File: config.mk
export PLATFORM = asap7
export DESIGN_NAME = mem_access_unit
export DESIGN_NICKNAME = d
export VERILOG_FILES = /design/src/rtl/mem_access_unit.sv
export SDC_FILE = /design/constraint.sdc
export NUM_CORES = 1
export LEC_CHECK = 0
export ABC_AREA = 0
export BUFFER_PORTS_ARGS = -buffer_cell BUFx2_ASAP7_75t_R
export CORE_MARGIN = 2
export CORE_UTILIZATION = 45
export CORNER = BC
export DETAILED_ROUTE_END_ITERATION = 6
export GPL_TIMING_DRIVEN = 1
export HOLD_SLACK_MARGIN = 8.0
export PLACE_DENSITY = 0.77
export SLEW_MARGIN = 20
export SYNTH_ARGS = -nofsm -noshare
export SYNTH_HDL_FRONTEND = slang
export SYNTH_SLANG_ARGS = --single-unit
File: constraint.sdc
# times in ps, capacitances in fF
create_clock -name clk -period 240 [get_ports clk]
set_input_delay 24 -clock clk [delete_from_list [all_inputs] [get_ports clk]]
set_output_delay 24 -clock clk [all_outputs]
set_load 1 [all_outputs]
File: src/rtl/mem_access_unit.sv
// MEM-stage data-memory access engine.
// Turns the ID-stage memory-control bundle plus the ALU address into a single
// request/ready transaction on a variable-latency data RAM. It stalls the
// pipeline while the access is outstanding, returns aligned and extended load
// data, and reports misaligned accesses and RAM timeouts instead of performing them.
module mem_access_unit #(
    parameter int TIMEOUT_CYCLES = 255
) (
    input  logic        clk,
    input  logic        rst,
    input  logic        mem_read_flag,
    input  logic        mem_write_flag,
    input  logic        mem_sign_ext_flag,
    input  logic [3:0]  mem_sel,
    input  logic [31:0] mem_write_data,
    input  logic [31:0] mem_addr,
    output logic        ram_en,
    output logic [3:0]  ram_write_en,
    output logic [31:0] ram_addr,
    output logic [31:0] ram_write_data,
    input  logic [31:0] ram_read_data,
    input  logic        ram_ready,
    output logic [31:0] read_data,
    output logic        stall_request,
    output logic        addr_error,
    output logic        bus_error
);

    localparam logic [1:0] IDLE = 2'd0;
    localparam logic [1:0] BUSY = 2'd1;
    localparam logic [1:0] DONE = 2'd2;

    // Encoded access size kept across the BUSY phase for load extraction
    localparam logic [1:0] SIZE_BYTE = 2'd0;
    localparam logic [1:0] SIZE_HALF = 2'd1;
    localparam logic [1:0] SIZE_WORD = 2'd2;

    localparam logic [15:0] LAST_WAIT = 16'(TIMEOUT_CYCLES - 1);

    logic [1:0]  state;
    logic [15:0] wait_count;
    logic        load_q;
    logic        sign_q;
    logic [1:0]  size_q;
    logic [1:0]  offset_q;
    logic [31:0] result_q;
    logic        timeout_q;

    logic        size_ok;
    logic        access;
    logic        misaligned;
    logic        start;
    logic [1:0]  size_code;
    logic [3:0]  lanes;
    logic [31:0] store_word;
    logic [31:0] shifted;
    logic [31:0] load_value;

    // Decode the incoming bundle: size, validity, alignment, lanes and replicated store data
    always_comb begin
        size_ok    = (mem_sel == 4'b0001) || (mem_sel == 4'b0011) || (mem_sel == 4'b1111);
        access     = (mem_read_flag || mem_write_flag) && size_ok;
        misaligned = ((mem_sel == 4'b0011) && mem_addr[0]) ||
                     ((mem_sel == 4'b1111) && (mem_addr[1:0] != 2'b00));
        start      = (state == IDLE) && access && !misaligned;
        lanes      = mem_write_flag ? (mem_sel << mem_addr[1:0]) : 4'b0000;
        size_code  = SIZE_WORD;
        store_word = mem_write_data;
        case (mem_sel)
            4'b0001: begin
                size_code  = SIZE_BYTE;
                store_word = {4{mem_write_data[7:0]}};
            end
            4'b0011: begin
                size_code  = SIZE_HALF;
                store_word = {2{mem_write_data[15:0]}};
            end
            default: begin
                size_code  = SIZE_WORD;
                store_word = mem_write_data;
            end
        endcase
    end

    // Pull the addressed byte/half out of the returned word and extend it
    always_comb begin
        shifted    = ram_read_data >> {offset_q, 3'b000};
        load_value = shifted;
        case (size_q)
            SIZE_BYTE: load_value = sign_q ? {{24{shifted[7]}}, shifted[7:0]}
                                           : {24'd0, shifted[7:0]};
            SIZE_HALF: load_value = sign_q ? {{16{shifted[15]}}, shifted[15:0]}
                                           : {16'd0, shifted[15:0]};
            default:   load_value = ram_read_data;
        endcase
    end

    // Pipeline-facing outputs derive from the state so they react within the issue cycle
    always_comb begin
        ram_en        = (state == BUSY);
        stall_request = start || (state == BUSY);
        addr_error    = (state == IDLE) && access && misaligned;
        read_data     = (state == DONE) ? result_q : 32'd0;
        bus_error     = (state == DONE) && timeout_q;
    end

    // Access FSM: latch the request in IDLE, wait for ready or timeout in BUSY, present the result in DONE
    always_ff @(posedge clk or negedge rst) begin
        if (!rst) begin
            state          <= IDLE;
            wait_count     <= 16'd0;
            ram_write_en   <= 4'b0000;
            ram_addr       <= 32'd0;
            ram_write_data <= 32'd0;
            load_q         <= 1'b0;
            sign_q         <= 1'b0;
            size_q         <= SIZE_WORD;
            offset_q       <= 2'b00;
            result_q       <= 32'd0;
            timeout_q      <= 1'b0;
        end else begin
            case (state)
                IDLE: begin
                    if (start) begin
                        state          <= BUSY;
                        wait_count     <= 16'd0;
                        ram_write_en   <= lanes;
                        ram_addr       <= {mem_addr[31:2], 2'b00};
                        ram_write_data <= mem_write_flag ? store_word : 32'd0;
                        load_q         <= !mem_write_flag;
                        sign_q         <= mem_sign_ext_flag;
                        size_q         <= size_code;
                        offset_q       <= mem_addr[1:0];
                        result_q       <= 32'd0;
                        timeout_q      <= 1'b0;
                    end
                end
                BUSY: begin
                    if (ram_ready) begin
                        state    <= DONE;
                        result_q <= load_q ? load_value : 32'd0;
                    end else if (wait_count == LAST_WAIT) begin
                        state     <= DONE;
                        result_q  <= 32'd0;
                        timeout_q <= 1'b1;
                    end else begin
                        wait_count <= wait_count + 16'd1;
                    end
                end
                DONE: begin
                    state     <= IDLE;
                    timeout_q <= 1'b0;
                end
                default: begin
                    state <= IDLE;
                end
            endcase
        end
    end

endmodule

Word-level counts from Yosys, hierarchy flattened
Index checks and enable logic that the tools add are counted.

Add/sub/neg operators: 1. Equal/unequal tests: 12. Shift-type cells: 2. Muxes and demuxes: 25. Reduce and logical (&&, ||, !) cells: 24.

Operator list (number): 32-bit two-way mux (8); 32-bit case mux with 2 select lines (3); 16-bit two-way mux (3); 16-bit case mux with 2 select lines (1); 32-bit by 5-bit >> shifter with 16-bit output (1); 16-bit by 1-bit adder with 16-bit output (second input constant) (1); 16-bit by 8-bit == test with 1-bit output (second input constant) (1); 2-bit case mux with 2 select lines (2); 4-bit AND reduction (2); 1-bit logical AND (7); 2-bit two-way mux (3); 2-bit != test (second input constant) (3); 1-bit logical OR (5); 2-bit by 1-bit == test with 1-bit output (second input constant) (2); 4-bit by 1-bit == test with 1-bit output (second input constant) (1); 4-bit by 2-bit == test with 1-bit output (second input constant) (1); 4-bit == test (second input constant) (1); 2-bit logical NOT (2); 4-bit two-way mux (1); 2-bit AND reduction (2); 2-bit nonzero test (2); 4-bit by 2-bit << shifter with 4-bit output (1); 1-bit two-way mux (3); 3-bit by 1-bit != test with 1-bit output (second input constant) (1); 6 further kinds (7).

Flip-flop bits (word level): 123. Input bits: 106. Output and inout bits: 104. Logic and storage cells: 75.

Logic depth before layout (Yosys ltp)
Gate-level depths: netlist of the first run.

Word-level depth: 8. Mapped depth: 9. Mapped depth without buffers: 5.

Least setup slack after synthesis of the first run
OpenSTA, ideal clock, no wires.

Path type: flip-flop to flip-flop. From: register offset_q[0]. To: register result_q[15]. Setup time: 15.5 ps. Arrival: 194.1 ps. Data required time: 224.5 ps. Slack: 30.3 ps. Cell stages (with the launch flop): 9. Buffers on the path: 3. Period minus slack after synthesis: 209.7 ps. Path through: DFFASRHQNx1 > INVx1 > BUFx2 > AND2x2 > BUFx4f > AOI22x1 > BUFx2 > OA211x2 > OAI22x1.

Word-level cells in the longest chain between the ends: 6. Elaborated cells between the ends (all ways): 7. Classes of those cells: 1 x shift; 6 x mux.

Ends and longest elaborated chain: start: declaration (RTL line 45) `logic [1:0] offset_q;`; start signal: assignment (RTL line 133) `offset_q <= mem_addr[1:0];`; 32-bit by 5-bit >> shifter with 16-bit output (*) (RTL line 87) `shifted = ram_read_data >> {offset_q, 3'b000};`; 32-bit two-way mux (on tied branches) (RTL line 92, 90); 32-bit case mux with 2 select lines (*) (RTL line 89) `case (size_q)`; 32-bit two-way mux (*) (RTL line 141) `result_q <= load_q ? load_value : 32'd0;`; 32-bit two-way mux (*) (RTL line 139) `if (ram_ready) begin`; 32-bit case mux with 2 select lines (*) (RTL line 122) `case (state)`; end signal: assignment (RTL line 141); end: declaration (RTL line 46) `logic [31:0] result_q;`.

Every way passes the cells marked *; elsewhere a longest branch is shown, timed or not. A chain may end at the register's enable or synchronous reset.

Final worst setup path of the first run
From: register state[1]. To: output port read_data[7].

Word-level cells in the longest chain between the ends: 2.

Ends and longest elaborated chain: start: declaration (RTL line 40) `logic [1:0] state;`; start signal: assignment (RTL line 110) `state <= IDLE;`; start signal: assignment (RTL line 125) `state <= BUSY;`; start signal: assignment (RTL line 140) `state <= DONE;`; 2-bit == test (RTL line 103) `read_data = (state == DONE) ? result_q : 32'd0;`; 32-bit two-way mux (RTL line 103); end: declaration (RTL line 23) `output logic [31:0] read_data,`.

No other way between the ends.

==> out/metrics.cfg, run 1 <==
[status]
run_status=finished with violations
violations=negative setup slack

[yosys]
synth_warnings=1
synthCells=727
synth.ff_latch_count=123
seq_area_frac_synth=0.455
post_synth_num_cell_types=35
synth.avg_cell_area_um2=0.141
synth_area_um2=102

[detailed_routing]
route.detailed.drc=0
via_count=9200
wire_length_per_cell_um=2.13
m2_routed_wirelength_after_detailed_routing_um=956
route.m4.wl_um=373
m3WireLength_um=1430
ant_nets=0
finalWirelength_um=2920
first_iter_violations=241
avgViaCountPerCell=6.72
drt-pass1-iter-count=4

[clock_network]
cts_inserted_buffers=17
clock_path_buffers=2
htree_levels=4
worst_skew_pair.late_latency_ps=62
numClockSinks=123
cts_root_buf=BUFx4
cts_tree=done
clkTransAtPathRegs_ps=12

[global_routing]
overflow=0
grt_pass1_wl_um=4450
grt_pass1_vias=8332
grt_usage=0.0941
pin_count_of_the_biggest_net_entering_global_routing=57

[timing]
finalCriticalPeriod_ps=251
setup_viol=21
tightest_slew_ps=195
hold_viol=0
final_max_slew_viol_count=0
timing.final.crit_share=1.04
setup_slack_ps=-10.7
grt_setup_unrepaired=yes
max-slew-margin-rel=0.391
fin_tns_setup_ps=-150
timing.fmax_mhz=3990
worst_clock_skew_ps=3.77

[setup_path]
max_stage_delay_ps=49
worst-path-max-fanout=33
cp.buffers_inverters=3
crit_path_cell_trace=INVx2 > NAND2x1 > BUFx10 > NOR2x1 > BUFx2
worstPathArrival_ps=227
worst_path_slowest_cell=DFFASRHQNx1
critical_path.startpoint_type=flip-flop
r2r_setup_slack_ps=6
worstSetupEndpointType=output port
required_ps=216
worst_path_dominant_cell_family=buffers and inverters
critical_path_class=reg2out

[power_and_ir_drop]
power.switching_fraction=0.337
power.density_nw_per_um2=19900
p_int_mw=1.90
sequentialPowerShare=0.342
power.ir.vdd_worst_mv=6.51
p_switching_mw=0.964
share_clk_of_total_power=0.306
power_frac_comb=0.352
post-layout-total-power_mw=2.86
power_leakage_nw=71.0

[layout]
diodes=0
layout-drive-gt1-share=0.478
mostFrequentLayoutCell=BUFx2
area_growth_pct=40.7
postLayoutCellArea_um2=144
final_cell_count_no_fill=1369
final_net_count=1352
layout.cells.most_common_list=BUFx2 (409), DFFASRHQNx1 (123), TIEHIx1 (123)

[placed_design]
preCtsSetupSlack_ps=13.4
portBuffers=207
dpl.hpwl_um=2030
dp.cells=1134
postPlaceCellArea_um2=124
finalWeightedCongestion=0.561

[worst_hold_path]
hold_path.class=in2reg

[die]
die_width_um=19.1
floorplan.initialDensity=0.459
rows=55
core_area_um2=223
io_pins=210
design.die.area_um2=364
die-height_um=19.1

[run]
drv_cap=0

==> layout make-up <==
type / instances / area, um2
fillers: 1137 / 78.9
multi-input cells: 458 / 46.7
flip-flops and latches: 123 / 46.6
repair buffers: 437 / 33.2
tie cells: 125 / 5.47
clock buffers: 24 / 4.46
inverters: 84 / 3.70
well taps: 110 / 3.21
clock inverters: 8 / 0.685
==> cells by family (layout without fill, tap and decap cells) <==
logic type / Yosys count / count (layout) / synth area share
buffers and inverters: 144 / 553 / 0.0893
XOR/XNOR: 1 / 1 / 0.00157
AO/OA/AOI/OAI: 229 / 229 / 0.249
AND/OR/NAND/NOR: 228 / 228 / 0.204
other: 2 / 125 / 0.000855
flip-flops: 123 / 123 / 0.455
==> what timing repair did <==
action                                 in CTS  in global routing
endpoints found under the hold margin     146                  6
gates resized for setup                     1                  7
pin swaps                                   0                  0
hold buffers                              194                  6
setup buffers                               1                  2
setup endpoints to repair                   2                 35
==> registers in the layout, summed over array words and instances, names as in the netlist <==
signal and count:
sign_q 1, timeout_q 1, offset_q 2, wait_count 16, ram_write_data 32, result_q 32, load_q 1, size_q 2
ram_write_en 4, ram_addr 30, state 2
==> Yosys cell counts (all sizes together) <==
cell,n,area share
DFFASRHQN,123,0.46
AO21,108,0.095
INV,84,0.036
BUF,60,0.053
AND2,52,0.044
AND3,48,0.041
NOR2,40,0.034
NAND2,37,0.032
OA211,33,0.038
OAI22,32,0.046
AND4,14,0.014
OR3,13,0.011
AOI22,12,0.017
OA21,12,0.012
AOI21,11,0.013
AO221,9,0.013
OR2,9,0.0077
AO22,4,0.0051
AOI211,4,0.0068
NAND3,4,0.0063
OAI21,4,0.0046
OR4,4,0.0040
OR5,4,0.0047
NOR3,2,0.0031
AND5,1,0.0011
TIEHI,1,0.00043
TIELO,1,0.00043
XOR2,1,0.0016
==> power by group through the flow <==
stage                     clock network (mW)  logic (mW)  registers [mW]
final                                  0.875        1.01           0.980
after global routing                   0.907        1.05           0.989
after CTS                              0.881       0.998           0.977
after detailed placement                   0       0.915           0.990
after global placement                     0       0.907           0.987
after floorplan                            0       0.665           0.972
==> tightest hold or removal path: cells and delay by family <==
kind	cells	cell delay (ps)
AO/OA/AOI/OAI	3	33
buffers and inverters	2	26
==> path summary, 6_finish.rpt <==
path                              startpoint      endpoint  cells past startpoint
min reg2reg                     result_q[16]  result_q[16]                      1
min in group asynchronous                rst  result_q[16]                      5
max in group asynchronous                rst  result_q[12]                      5
min                        ram_read_data[22]  result_q[14]                      5
max reg2reg                      offset_q[1]  result_q[13]                      5
max                                 state[1]  read_data[7]                      5
==> metrics by stage <==
stage,hold WS (ps),util
after floorplan,-1.79,-
after global routing,8.10,0.646
after global placement,39.6,0.555
after CTS,8.04,0.642
final,10.7,0.646
after detailed placement,39.9,0.555
==> routing by layer <==
layer / vias up / part of all wire / global-route usage
M3: 754 / 0.49 / 0.192
M6: 0 / 0 / 0
M4: 148 / 0.13 / 0.0357
M1: 3409 / - / -
M2: 4889 / 0.33 / 0.199
M5: 0 / 0.053 / 0.0327
M7: - / 0 / 0
(Power assumes the default switching activity.)
==> run 2: changes to the inputs <==
--- a/config.mk
+++ b/config.mk
@@ -7,13 +7,16 @@
 export LEC_CHECK = 0
 export ABC_AREA = 0
 export BUFFER_PORTS_ARGS = -buffer_cell BUFx2_ASAP7_75t_R
+export CAP_MARGIN = 20
 export CORE_MARGIN = 2
 export CORE_UTILIZATION = 45
 export CORNER = BC
 export DETAILED_ROUTE_END_ITERATION = 6
 export GPL_TIMING_DRIVEN = 1
 export HOLD_SLACK_MARGIN = 8.0
+export MAX_ROUTING_LAYER = M5
 export PLACE_DENSITY = 0.77
+export SKIP_CTS_REPAIR_TIMING = 1
 export SLEW_MARGIN = 20
 export SYNTH_ARGS = -nofsm -noshare
 export SYNTH_HDL_FRONTEND = slang
==> out/metrics.cfg, run 2 (same netlist as run 1, synthesis figures left out) <==
[setup_path]
cp.buffers_inverters=4  ; +1
crit_path_cell_trace=NAND3x1 > AO221x1 > AOI21x1 > BUFx3 > BUFx3 > BUFx24 > AND2x2 > BUFx2 > AO21x1
worst_path_slowest_cell=DFFASRHQNx1
critical_path.startpoint_type=flip-flop
worstSetupEndpointType=flip-flop
worst_setup_path_startpoint=state[1]
critical_path_class=reg2reg
worstPathArrival_ps=283  ; +56 ps
required_ps=286  ; +70 ps
worst-path-max-fanout=56  ; +70%
max_stage_delay_ps=48  ; about the same
critPathMostFrequentCell=BUFx3
crit-reg2reg-launch=state[1]
worst_path_dominant_cell_family=buffers and inverters

[die]
core_area_um2=223  ; unchanged
design.die.area_um2=364  ; unchanged
rows=55  ; unchanged
io_pins=210  ; unchanged
die_width_um=19.1  ; unchanged
floorplan.initialDensity=0.459  ; unchanged
die-height_um=19.1  ; unchanged

[power_and_ir_drop]
power_leakage_nw=70.8  ; -0.31%
post-layout-total-power_mw=2.85  ; -0.41%
power.ir.vdd_worst_mv=8.40  ; +29%
power.density_nw_per_um2=19900  ; about the same

[detailed_routing]
top_signal_layer_used=M5
route.detailed.drc=0  ; unchanged
finalWirelength_um=2910  ; -0.41%
first_iter_violations=268  ; +11%
avgViaCountPerCell=6.74  ; +0.24%
m2_routed_wirelength_after_detailed_routing_um=961  ; +0.52%
m3WireLength_um=1410  ; -1.6%
ant_nets=0  ; unchanged
via_count=9182  ; -0.20%
wire_length_per_cell_um=2.13  ; about the same
route.m4.wl_um=372  ; -0.27%
drt-pass1-iter-count=4  ; unchanged

[timing]
timing.final.crit_share=0.989  ; -0.0558
worst_clock_skew_ps=3.81  ; +0.0429 ps
final_max_slew_viol_count=0  ; unchanged
fin_tns_setup_ps=0  ; +150 ps
setup_viol=0  ; -100%
setup_slack_ps=2.73  ; +13.4 ps
tightest_slew_ps=173  ; -22.3 ps
timing.fmax_mhz=4210  ; +5.6%
hold_viol=0  ; unchanged
max-slew-margin-rel=0.461  ; +0.0696
finalCriticalPeriod_ps=237  ; -13.4 ps

[placed_design]
dp.cells=1134  ; unchanged
preCtsSetupSlack_ps=12.8  ; -0.621 ps
finalWeightedCongestion=0.624  ; +11%
portBuffers=207  ; unchanged
dpl.hpwl_um=2020  ; -0.48%

[worst_hold_path]
hold_path.class=in2reg
hold_path.startpoint=mem_addr[16]

[clock_network]
cts_inserted_buffers=17  ; unchanged
htree_levels=4  ; unchanged
worst_skew_pair.late_latency_ps=61  ; about the same
cts_tree=done
clock_path_buffers=2  ; unchanged
cts_root_buf=BUFx4
numClockSinks=123  ; unchanged
clkTransAtPathRegs_ps=12  ; about the same

[global_routing]
pin_count_of_the_biggest_net_entering_global_routing=57  ; unchanged
grt_pass1_vias=7387  ; -11%
grt_pass1_wl_um=3980  ; -11%
overflow=0  ; unchanged
grt_usage=0.110  ; +0.0164

[layout]
final_cell_count_no_fill=1363  ; -0.44%
layout-drive-gt1-share=0.472  ; -0.00569
top_regs=ram_write_data (32), result_q (32), ram_addr (30)
area_growth_pct=40.2
final_core_util=0.644  ; -0.00242
layout.cells.most_common_list=BUFx2 (401), DFFASRHQNx1 (123), TIEHIx1 (123)
mostFrequentLayoutCell=BUFx2
final_net_count=1347  ; -0.37%
diodes=0  ; unchanged

[run]
drv_cap=0  ; unchanged

[status]
run_status=completed

run 2: changes by cell type in the layout (fill, tap and decap cells not counted), moves of 2 or more:
cell and delta:
BUFx2 -8, INVx4 -4, NOR2x1 +3, NOR2x2 -3
BUFx3 +2, INVx3 +2, INVx5 +2
run 2: power breakdown:
part | internal (mW) | leakage [nW] | switching (mW)
registers | 0.864 | 13.2 | 0.114
clock network | 0.534 | 4.71 | 0.337
logic | 0.500 | 52.9 | 0.501
total | 1.90 | 70.8 | 0.953
run 2: path summary, 6_finish.rpt:
check                                to  slack, ps  depth (start not counted)
max                        ram_addr[19]          3                          9
min                        ram_addr[16]         10                          5
max reg2reg                ram_addr[19]          3                          9
min reg2reg                result_q[15]         40                          1
max in group asynchronous   result_q[6]        152                          5
min in group asynchronous  result_q[15]         13                          5
run 2: stage by stage:
stage / cell area [um2] / hold WS (ps)
global route: 143 / 8.15
detailed placement: 124 / 40.2
floorplan: 108 / -1.79
CTS: 129 / -26.2
finish: 143 / 10.3
global placement: 124 / 39.6
run 2: layout make-up:
| cell class | instances | area (um2) |
|---|---|---|
| tap | 110 | 3.21 |
| fill | 1084 | 79.4 |
| timing repair buffer | 432 | 32.8 |
| multi-input combinational | 458 | 46.5 |
| inverter | 84 | 3.69 |
| clock inverter | 8 | 0.685 |
| sequential | 123 | 46.6 |
| clock buffer | 23 | 4.45 |
| tie | 125 | 5.47 |
run 2: tightest hold or removal path, delay by kind of cell:
kind / cells / cell delay, ps
buf+inv: 3 / 34
simple gates: 1 / 13
compound gates: 1 / 12
run 2: layer usage:
metal  up-vias  track usage
M4         152       0.0393
M7           -            -
M5           0       0.0364
M2        4879        0.184
M1        3398            -
M3         753        0.159
M6           0            -
